`src/rtl/legv8_instr_encoder.sv`:
```
// LEGv8 instruction encoder: packs field bundles into 32-bit words, tags each with
// a sequential imem byte address and an encoding-error flag, and queues them in a small FIFO.
module legv8_instr_encoder #(
  parameter int          DEPTH     = 2,
  parameter logic [63:0] ADDR_BASE = 64'd0,
  parameter int          MEM_WORDS = 16
) (
  input  logic        clk,
  input  logic        reset,
  input  logic        in_valid,
  output logic        in_ready,
  input  logic [2:0]  in_fmt,
  input  logic [10:0] in_opcode,
  input  logic [4:0]  in_rd,
  input  logic [4:0]  in_rn,
  input  logic [4:0]  in_rm,
  input  logic [5:0]  in_shamt,
  input  logic [25:0] in_imm,
  input  logic        restart,
  output logic        out_valid,
  input  logic        out_ready,
  output logic [31:0] out_instr,
  output logic [63:0] out_addr,
  output logic        out_err,
  output logic [7:0]  err_count
);

  localparam int PW = (DEPTH > 1) ? $clog2(DEPTH) : 1;
  localparam int KW = (MEM_WORDS > 1) ? $clog2(MEM_WORDS) : 1;
  localparam logic [KW-1:0] K_LAST = KW'(MEM_WORDS - 1);
  localparam logic [PW:0]   FULL   = (PW + 1)'(DEPTH);

  logic [31:0] word_next;
  logic        err_next;
  logic [63:0] addr_next;
  logic [KW-1:0] k_reg;
  logic [KW-1:0] k_acc;
  logic [PW:0]   count_reg;
  logic [PW-1:0] wr_ptr_reg;
  logic [PW-1:0] rd_ptr_reg;
  logic [31:0] last_instr_reg;
  logic [63:0] last_addr_reg;
  logic        last_err_reg;
  logic [7:0]  err_count_reg;
  logic        accept;
  logic        pop;

  logic [31:0] instr_mem [DEPTH];
  logic [63:0] addr_mem  [DEPTH];
  logic        err_mem   [DEPTH];

  // Out-of-range immediates are still packed (truncated) but flagged.
  always_comb begin
    word_next = '0;
    err_next  = 1'b0;
    case (in_fmt)
      3'd0: word_next = {in_opcode, in_rm, in_shamt, in_rn, in_rd};
      3'd1: begin
        word_next = {in_opcode[10:1], in_imm[11:0], in_rn, in_rd};
        err_next  = |in_imm[25:12];
      end
      3'd2: begin
        word_next = {in_opcode, in_imm[8:0], 2'b00, in_rn, in_rd};
        err_next  = !((&in_imm[25:8]) || !(|in_imm[25:8]));
      end
      3'd3: word_next = {in_opcode[10:5], in_imm};
      3'd4: begin
        word_next = {in_opcode[10:3], in_imm[18:0], in_rd};
        err_next  = !((&in_imm[25:18]) || !(|in_imm[25:18]));
      end
      default: begin
        word_next = '0;
        err_next  = 1'b1;
      end
    endcase
  end

  assign in_ready  = (count_reg != FULL);
  assign out_valid = (count_reg != '0);
  assign accept    = in_valid && in_ready;
  assign pop       = out_valid && out_ready;

  // A restart in the accept cycle already applies to the word being accepted.
  assign k_acc     = restart ? '0 : k_reg;
  assign addr_next = ADDR_BASE + (64'(k_acc) << 2);

  always_ff @(posedge clk) begin
    if (accept) begin
      instr_mem[wr_ptr_reg] <= word_next;
      addr_mem[wr_ptr_reg]  <= addr_next;
      err_mem[wr_ptr_reg]   <= err_next;
    end
  end

  always_ff @(posedge clk or posedge reset) begin
    if (reset) begin
      k_reg          <= '0;
      count_reg      <= '0;
      wr_ptr_reg     <= '0;
      rd_ptr_reg     <= '0;
      last_instr_reg <= '0;
      last_addr_reg  <= ADDR_BASE;
      last_err_reg   <= 1'b0;
      err_count_reg  <= '0;
    end else begin
      if (accept) begin
        k_reg      <= (k_acc == K_LAST) ? '0 : k_acc + 1'b1;
        wr_ptr_reg <= wr_ptr_reg + 1'b1;
        if (err_next && err_count_reg != 8'hFF)
          err_count_reg <= err_count_reg + 8'd1;
      end else if (restart) begin
        k_reg <= '0;
      end
      if (pop) begin
        rd_ptr_reg     <= rd_ptr_reg + 1'b1;
        last_instr_reg <= instr_mem[rd_ptr_reg];
        last_addr_reg  <= addr_mem[rd_ptr_reg];
        last_err_reg   <= err_mem[rd_ptr_reg];
      end
      case ({accept, pop})
        2'b10:   count_reg <= count_reg + 1'b1;
        2'b01:   count_reg <= count_reg - 1'b1;
        default: count_reg <= count_reg;
      endcase
    end
  end

  // With the FIFO empty the outputs keep showing the most recently popped word.
  assign out_instr = out_valid ? instr_mem[rd_ptr_reg] : last_instr_reg;
  assign out_addr  = out_valid ? addr_mem[rd_ptr_reg]  : last_addr_reg;
  assign out_err   = out_valid ? err_mem[rd_ptr_reg]   : last_err_reg;
  assign err_count = err_count_reg;

endmodule

```
`config.mk`:
```
export PLATFORM = ihp-sg13g2
export DESIGN_NAME = legv8_instr_encoder
export DESIGN_NICKNAME = d
export VERILOG_FILES = /design/src/rtl/legv8_instr_encoder.sv
export SDC_FILE = /design/constraint.sdc
export NUM_CORES = 1
export LEC_CHECK = 0
export BUFFER_PORTS_ARGS = -buffer_cell sg13g2_buf_2
export CORE_MARGIN = 20
export CORE_UTILIZATION = 55
export CTS_CLUSTER_SIZE = 6
export DETAILED_ROUTE_END_ITERATION = 7
export PLACE_DENSITY = 0.79
export SYNTH_ARGS = -nofsm -noshare
export SYNTH_HDL_FRONTEND = slang
export SYNTH_SLANG_ARGS = --single-unit
```
`constraint.sdc`:
```
create_clock -name clk -period 2.1 [get_ports clk]
set_clock_uncertainty 0.05 [all_clocks]
set_input_delay 0.42 -clock clk [delete_from_list [all_inputs] [get_ports clk]]
set_output_delay 0.42 -clock clk [all_outputs]
set_load 0.01 [all_outputs]
```
==> impl_metrics.json, run 1 <==
{
  "p_per_area_nw_per_um2": 723,
  "grt_overflow": 0,
  "utilization": 0.704,
  "gp_congestion": 0.643,
  "stdcell_count": 942,
  "fin_crit_sh": 0.954,
  "route.detailed.drc": 0,
  "cts_resized": 0,
  "final-setup-viol-count": 0,
  "path_class": "register to primary output",
  "dieArea_sq_um": 36300,
  "root_buffer": "buf_8",
  "grt_pass1_wl_um": 42000,
  "synth_seq_area_share": 0.499,
  "worst_slack_ps": 96.0,
  "antenna_found_initial": 0,
  "ant_nets": 0,
  "syn_avg_cell_area_sq_um": 18.2,
  "drt_iter0_drc": 335,
  "synth_seq_cells": 127,
  "reg2reg_depth": 6,
  "wl_metal2_um": 14000,
  "cts_tree": "done",
  "register_area_sq_um": 6220,
  "drive_gt1_frac": 0.190,
  "swShare": 0.245,
  "synth_top_area_cell": "dfrbpq_1",
  "die_w_um": 191,
  "grt_max_degree": 17,
  "area_growth_pct": 25.1,
  "power_switching_mw": 2.75,
  "fin_nets": 1009,
  "start_kind": "register",
  "post-dp-hpwl_um": 21200,
  "firstDrtPassIters": 4,
  "reg2reg_slack_ps": 530,
  "fp.coreArea_sq_um": 22100,
  "slew_violations": 0,
  "hold_path_class": "primary input to register",
  "vdd_drop_max_uv": 14500,
  "grt_pass1_vias": 5970,
  "power_frac_seq": 0.445,
  "fp-row-count": 39,
  "crit_required_ps": 1630,
  "min_delay_path_depth": 2,
  "n_tap_cell": 0,
  "p_total_mw": 11.3,
  "worstMarginPinSlew_ps": 471,
  "arrival_ps": 1530,
  "yosysWarnings": 1,
  "vias": 5583,
  "drt-vias-per-instance": 5.93,
  "yosysMostFrequentCell": "mux2_1",
  "r2r-end": "instr_mem[0][30]$_DFFE_PP_",
  "synthTopCellsByCount": "mux2_1 (135), dfrbpq_1 (127), nand2_1 (86)",
  "start_util": 0.563,
  "status": "finished, violations left",
  "drv_cap": 0,
  "min_period_ps": 2000,
  "final-hold-violation-count": 0,
  "wl_metal4_um": 887,
  "n_fill_cell": 975,
  "insertion_delay_ps": 360,
  "tns_ps": 0,
  "yosys.cell_types.count": 34,
  "dp.cells": 892,
  "yosys-top-cells-area": "dfrbpq_1 (50%), mux2_1 (20%), o21ai_1 (5.7%)",
  "synthCells": 684,
  "hold_start": "out_ready",
  "yosys_most_used_dff": "dfrbpq_1",
  "share_comb_of_total_power": 0.275,
  "cts_buffers": 49,
  "fp.dieH_um": 191,
  "clock_path_buffers": 3,
  "grt.total_usage": 0.100,
  "worstSetupEndpointType": "primary output",
  "ios": 173,
  "cellLeakagePower_nw": 531,
  "cp_max_fo": 8,
  "routedWlPerCell_um": 28.8,
  "diodes": 0,
  "drv_fanout": 1,
  "rr_startpoint": "count_reg[0]$_DFFE_PP0P_",
  "cts_setup_buffers": 0,
  "max-slew-margin-rel": 0.812,
  "clk_pin_slew_ps": 20,
  "cts.sinks": 127,
  "largest_reg_flops": 64,
  "synth_top_area_share": 0.499,
  "whs_endpoint": "count_reg[1]$_DFFE_PP0P_",
  "post-place-ws_ps": 248,
  "wl_metal3_um": 12200,
  "totalWireLength_um": 27100,
  "rsz0062_at_grt": "no",
  "clkPwrFrac": 0.280,
  "port_buffers": 112,
  "h-tree-depth": 5,
  "multiInputGateArea_sq_um": 5300,
  "max_clock_freq_ghz": 0.499,
  "violations": "fanout limit",
  "internal-power_mw": 8.51,
  "netlist_area_sq_um": 12500,
  "cts_hold_buffers": 0
}
[cells by family after synthesis]
group	count (synthesis)	synth area share
mux	135	0.197
compound gates	133	0.105
xor+xnor	13	0.0151
simple gates	161	0.109
other cells	2	0.00117
flops	127	0.499
buf+inv	113	0.0743
[stage by stage]
step | cell area (sq um) | hold slack, ps
5_1_grt | 15600 | 153
3_3_place_gp | 14100 | 220
4_1_cts | 15600 | 155
2_1_floorplan | 13400 | 212
6_report | 15600 | 168
3_5_place_dp | 14100 | 227
[power groups by stage]
stage,Clock [mW],Combinational (mW),Sequential [mW]
6_report,3.16,3.10,5.01
2_1_floorplan,0,2.16,4.91
5_1_grt,3.29,3.39,5.08
3_3_place_gp,0,2.98,4.97
4_1_cts,3.17,3.12,5.01
3_5_place_dp,0,3.10,5.03
[layer usage]
metal,GRT usage,vias to the layer above,share of wire
Metal5,0,-,0.00066
Metal4,0.000866,4,0.033
Metal3,0.162,167,0.45
Metal2,0.249,2597,0.52
Metal1,-,2815,-
[critical path, stage by stage, from the launching register on]
cell and delay, ps:
dfrbpq_1 220, or2_1 250, buf_2 220, buf_2 190, mux2_1 200, buf_2 90
[worst max-delay path by stage]
| stage | from | to | slack, ps | depth (start not counted) |
|---|---|---|---|---|
| 6_report | count_reg[0]$_DFFE_PP0P_ | out_instr[11] | 100 | 5 |
| 5_1_grt | rd_ptr_reg$_DFFE_PP0P_ | out_addr[5] | 2 | 5 |
| 3_3_place_gp | in_imm[25] | err_count[6]$_DFFE_PP0P_ | 320 | 9 |
| 2_1_floorplan | reset | count_reg[0]$_DFFE_PP0P_ | 490 | 1 |
| 4_1_cts | rd_ptr_reg$_DFFE_PP0P_ | out_addr[5] | 80 | 5 |
| 3_5_place_dp | in_imm[25] | err_count[5]$_DFFE_PP0P_ | 250 | 9 |
[area by class of cell]
cell class | count | share of cell area
inverter | 6 | 0.00221
timing repair buffer | 183 | 0.0994
multi-input combinational | 442 | 0.340
clock inverter | 1 | 0.000349
clock buffer | 49 | 0.0965
sequential | 127 | 0.399
tie | 134 | 0.0624
[layout by cell type, fill, tap and decap left out, drive strengths merged]
cell and n:
a21o 7, a21oi 11, a221oi 1, a22oi 36
and2 3, and4 1, buf 232, dfrbpq 127
inv 7, mux2 135, nand2 86, nand2b 8
nand3 3, nand3b 1, nand4 6, nor2 33
nor2b 2, nor3 4, nor4 9, o21ai 78
or2 5, tiehi 74, tielo 60, xnor2 6
xor2 7
Note: power is estimated with default switching activity, not from simulation.
==> inputs of run 2 (changes only) <==
--- a/config.mk
+++ b/config.mk
@@ -11,6 +11,7 @@
 export CTS_CLUSTER_SIZE = 6
 export DETAILED_ROUTE_END_ITERATION = 7
 export PLACE_DENSITY = 0.79
+export RECOVER_POWER = 25
 export SYNTH_ARGS = -nofsm -noshare
 export SYNTH_HDL_FRONTEND = slang
 export SYNTH_SLANG_ARGS = --single-unit
==> impl_metrics.json, run 2 (synthesized netlist as in run 1, its figures left out) <==
{
  "worst_slack_ps": 93.4,
  "grt_pass1_vias": 5970,
  "drive_gt1_frac": 0.189,
  "max-slew-margin-rel": 0.811,
  "reg2reg_depth": 6,
  "cp_max_fo": 7,
  "slew_violations": 0,
  "gp_congestion": 0.643,
  "rsz0062_at_grt": "no",
  "start_kind": "register",
  "area_growth_pct": 25.1,
  "final_cell_mix": "mux2_1 (135), dfrbpq_1 (127), buf_2 (117)",
  "critPathMaxStageDelay_ps": 310,
  "fp-row-count": 39,
  "firstDrtPassIters": 4,
  "drv_fanout": 1,
  "post-dp-hpwl_um": 21200,
  "r2r-end": "instr_mem[0][30]$_DFFE_PP_",
  "critPathTopFamily": "buffers and inverters",
  "vdd_drop_max_uv": 14500,
  "dieArea_sq_um": 36300,
  "clk_pin_slew_ps": 20,
  "place_area_sq_um": 14100,
  "critPathSlowestCell": "dfrbpq_1",
  "path_class": "register to primary output",
  "fp.coreArea_sq_um": 22100,
  "tns_ps": 0,
  "whs_endpoint": "count_reg[1]$_DFFE_PP0P_",
  "crit_buf_inv": 3,
  "min_delay_path_depth": 2,
  "post-place-ws_ps": 248,
  "hold_path_class": "primary input to register",
  "drt_iter0_drc": 348,
  "ant_nets": 0,
  "n_fill_cell": 976,
  "cts_hold_buffers": 0,
  "reg2reg_slack_ps": 530,
  "largest_reg_flops": 64,
  "n_tap_cell": 0,
  "drt-vias-per-instance": 5.96,
  "root_buffer": "buf_8",
  "fp.dieH_um": 191,
  "worstSetupEndpointType": "primary output",
  "insertion_delay_ps": 360,
  "grt_pass1_wl_um": 42000,
  "h-tree-depth": 5,
  "route.detailed.drc": 0,
  "rr_startpoint": "count_reg[0]$_DFFE_PP0P_",
  "routedWlPerCell_um": 28.7,
  "p_per_area_nw_per_um2": 722,
  "final-hold-violation-count": 0,
  "grt.total_usage": 0.100,
  "final-setup-viol-count": 0,
  "start_util": 0.563,
  "cellLeakagePower_nw": 531,
  "totalWireLength_um": 27100,
  "max_clock_freq_ghz": 0.498,
  "cts_setup_buffers": 0,
  "arrival_ps": 1540,
  "design_area_sq_um": 15600,
  "cts.sinks": 127,
  "cts_resized": 0,
  "diodes": 0,
  "grt_overflow": 0,
  "fin_crit_sh": 0.956,
  "min_period_ps": 2010,
  "status": "finished, violations left",
  "port_buffers": 112,
  "cp_cell_sequence": "buf_1, buf_1, mux2_1, mux2_1, buf_2",
  "vias": 5615,
  "cts_tree": "done",
  "mostFrequentLayoutCell": "mux2_1",
  "violations": "fanout limit",
  "ios": 173,
  "hold_start": "out_ready",
  "clock_path_buffers": 3,
  "antenna_found_initial": 0,
  "cts_buffers": 49,
  "die_w_um": 191,
  "grt_max_degree": 17,
  "fin_nets": 1009,
  "drv_cap": 0,
  "worstMarginPinSlew_ps": 474,
  "crit_required_ps": 1630,
  "path_depth": 5
}
run 2: cell count changes in the layout (fill, tap and decap cells not counted):
cell   change
buf_2      -1
buf_1      +1
run 2: area by class of cell:
type	instances	area [sq um]	area share
Sequential cell	127	6220	0.399
Multi-Input combinational cell	442	5300	0.340
Timing Repair Buffer	183	1550	0.0993
Clock buffer	49	1500	0.0965
Tie cell	134	973	0.0624
Inverter	6	34.5	0.00221
Clock inverter	1	5.44	0.000349
run 2: per-layer routing:
layer   track usage  vias to the layer above  routed length [um]
Metal1            -                     2819                   -
Metal2        0.249                     2602               13800
Metal3        0.162                      194               12200
Metal4     0.000866                        0                1040
Metal5            0                        -                   0
run 2: how the worst max path moves through the flow:
stage                           startpoint                  endpoint
global route        rd_ptr_reg$_DFFE_PP0P_               out_addr[5]
CTS                 rd_ptr_reg$_DFFE_PP0P_               out_addr[5]
global placement                in_imm[25]  err_count[6]$_DFFE_PP0P_
floorplan                            reset  count_reg[0]$_DFFE_PP0P_
finish              rd_ptr_reg$_DFFE_PP0P_               out_addr[4]
detailed placement              in_imm[25]  err_count[5]$_DFFE_PP0P_
run 2: stage by stage:
stage,std cells,utilization,hold WS [ps],power (mW)
CTS,942,0.704,155,11.3
finish,942,0.704,170,11.3
global placement,892,0.636,220,7.95
floorplan,816,-,212,7.07
global route,942,0.704,153,11.8
detailed placement,892,0.636,227,8.12
run 2: report_power, final:
group	internal (mW)	switching (mW)
registers	4.64	0.363
logic	1.61	1.49
clock network	2.25	0.898
total	8.51	2.75
==> inputs of run 3 (changes only) <==
==> constraint.sdc (replaced) <==
create_clock -name clk -period 2.1 [get_ports clk]
set_clock_uncertainty 0.05 [all_clocks]
set_input_delay 0.42 -clock clk [delete_from_list [all_inputs] [get_ports clk]]
set_output_delay 0.42 -clock clk [all_outputs]
set_load 0.005 [all_outputs]
==> impl_metrics.json, run 3 (synthesized netlist as in run 1, its figures left out) <==
{
  "status": "finished, violations left",
  "violations": "fanout limit",
  "die_w_um": 191,
  "cts_setup_buffers": 0,
  "top_usage_layer": "Metal2",
  "port_buffers": 112,
  "start_kind": "register",
  "path_class": "register to primary output",
  "internal-power_mw": 8.52,
  "fp-row-count": 39,
  "grt_pass1_vias": 5933,
  "hold-worst-slack_ps": 178,
  "drv_cap": 0,
  "cellLeakagePower_nw": 529,
  "rr_startpoint": "count_reg[0]$_DFFE_PP0P_",
  "n_tap_cell": 0,
  "cts_tree": "done",
  "metal4_usage": 0.000989,
  "multiInputGateArea_sq_um": 5300,
  "max_clock_freq_ghz": 0.517,
  "grt_max_degree": 17,
  "cp_max_fo": 8,
  "crit_required_ps": 1630,
  "fp.coreArea_sq_um": 22100,
  "area_growth_pct": 25.4,
  "clk_pin_slew_ps": 20,
  "tns_ps": 0,
  "p_per_area_nw_per_um2": 713,
  "rsz0062_at_grt": "no",
  "grt.total_usage": 0.0990,
  "insertion_delay_ps": 370,
  "use_metal3": 0.160,
  "root_buffer": "buf_8",
  "clock_path_buffers": 3,
  "n_fill_cell": 970,
  "route.detailed.drc": 0,
  "hold_start": "restart",
  "ant_nets": 0,
  "hold_path_class": "primary input to register",
  "reg2reg_depth": 7,
  "final-hold-violation-count": 0,
  "drt-vias-per-instance": 5.89,
  "arrival_ps": 1460,
  "grt_pass1_wl_um": 41200,
  "clkPwrFrac": 0.283,
  "vias": 5564,
  "register_area_sq_um": 6220,
  "reg2reg_slack_ps": 600,
  "power_switching_mw": 2.62,
  "power_frac_seq": 0.449,
  "fin_nets": 1012,
  "start_util": 0.563,
  "mostFrequentLayoutCell": "mux2_1",
  "ios": 173,
  "routedWlPerCell_um": 28.2,
  "use_metal2": 0.244,
  "vdd_drop_max_uv": 8070,
  "cts.sinks": 127,
  "drive_gt1_frac": 0.190,
  "share_comb_of_total_power": 0.268,
  "dieArea_sq_um": 36300,
  "gp_congestion": 0.643,
  "swShare": 0.235,
  "firstDrtPassIters": 4,
  "totalWireLength_um": 26600,
  "fin_crit_sh": 0.921,
  "max-slew-margin-rel": 0.809,
  "drt_iter0_drc": 392,
  "h-tree-depth": 5,
  "largest_reg_flops": 64,
  "antenna_found_initial": 0,
  "final-setup-viol-count": 0,
  "cts_hold_buffers": 0,
  "diodes": 0,
  "final_cell_mix": "mux2_1 (135), dfrbpq_1 (127), buf_2 (117)",
  "fp.dieH_um": 191,
  "cts_buffers": 49,
  "worst_slack_ps": 167,
  "worstSetupEndpointType": "primary output",
  "whs_endpoint": "k_reg[1]$_DFF_PP0_",
  "grt_overflow": 0,
  "post-place-ws_ps": 266,
  "worstMarginPinSlew_ps": 478,
  "r2r-end": "instr_mem[1][30]$_DFFE_PP_",
  "drv_fanout": 1,
  "post-dp-hpwl_um": 21000,
  "min_delay_path_depth": 2,
  "min_period_ps": 1930,
  "slew_violations": 0
}
==> run 3: worst max path at each step <==
stage	start	slack [ps]	cells after the start	to
3_5_place_dp	in_imm[25]	270	9	err_count[3]$_DFFE_PP0P_
2_1_floorplan	reset	490	1	count_reg[0]$_DFFE_PP0P_
4_1_cts	count_reg[0]$_DFFE_PP0P_	80	5	out_instr[11]
6_report	rd_ptr_reg$_DFFE_PP0P_	170	5	out_instr[9]
3_3_place_gp	in_imm[25]	330	9	err_count[6]$_DFFE_PP0P_
5_1_grt	count_reg[0]$_DFFE_PP0P_	50	5	out_instr[18]
==> run 3: what timing repair did <==
item | 4_1_cts | 5_1_grt
resized for setup | 0 | 1
hold endpoints to repair | 0 | 0
setup endpoints to repair | 0 | 6
==> run 3: power groups by stage <==
stage | clock, mW | sequential [mW] | combinational (mW)
after floorplan | 0 | 4.90 | 2.05
after global placement | 0 | 4.98 | 2.88
after detailed placement | 0 | 5.03 | 2.98
after global routing | 3.29 | 5.08 | 3.28
after CTS | 3.17 | 5.01 | 3.01
final | 3.15 | 5.01 | 2.98
==> run 3: per-stage QoR <==
step | std cells | cell area [sq um] | util | power, mW
floorplan | 816 | 13400 | - | 6.95
global placement | 895 | 14100 | 0.637 | 7.85
detailed placement | 895 | 14100 | 0.637 | 8.01
CTS | 945 | 15600 | 0.705 | 11.2
global route | 945 | 15600 | 0.705 | 11.7
finish | 945 | 15600 | 0.705 | 11.1
==> run 3: metal layers <==
metal,routed length (um),share of wire
Metal2,13500,0.51
Metal5,0,0
Metal4,990,0.037
Metal3,12200,0.46
==> run 3: layout make-up <==
| type | instances | share of cell area |
|---|---|---|
| timing repair buffer | 186 | 0.101 |
| clock inverter | 1 | 0.000348 |
| multi-input combinational | 442 | 0.339 |
| tie | 134 | 0.0623 |
| clock buffer | 49 | 0.0963 |
| sequential | 127 | 0.398 |
| inverter | 6 | 0.00221 |
==> run 3: critical path, stage by stage (launching register included) <==
cell	delay (ps)
dfrbpq_1	310
buf_4	210
buf_2	170
mux2_1	210
mux2_1	120
buf_2	80
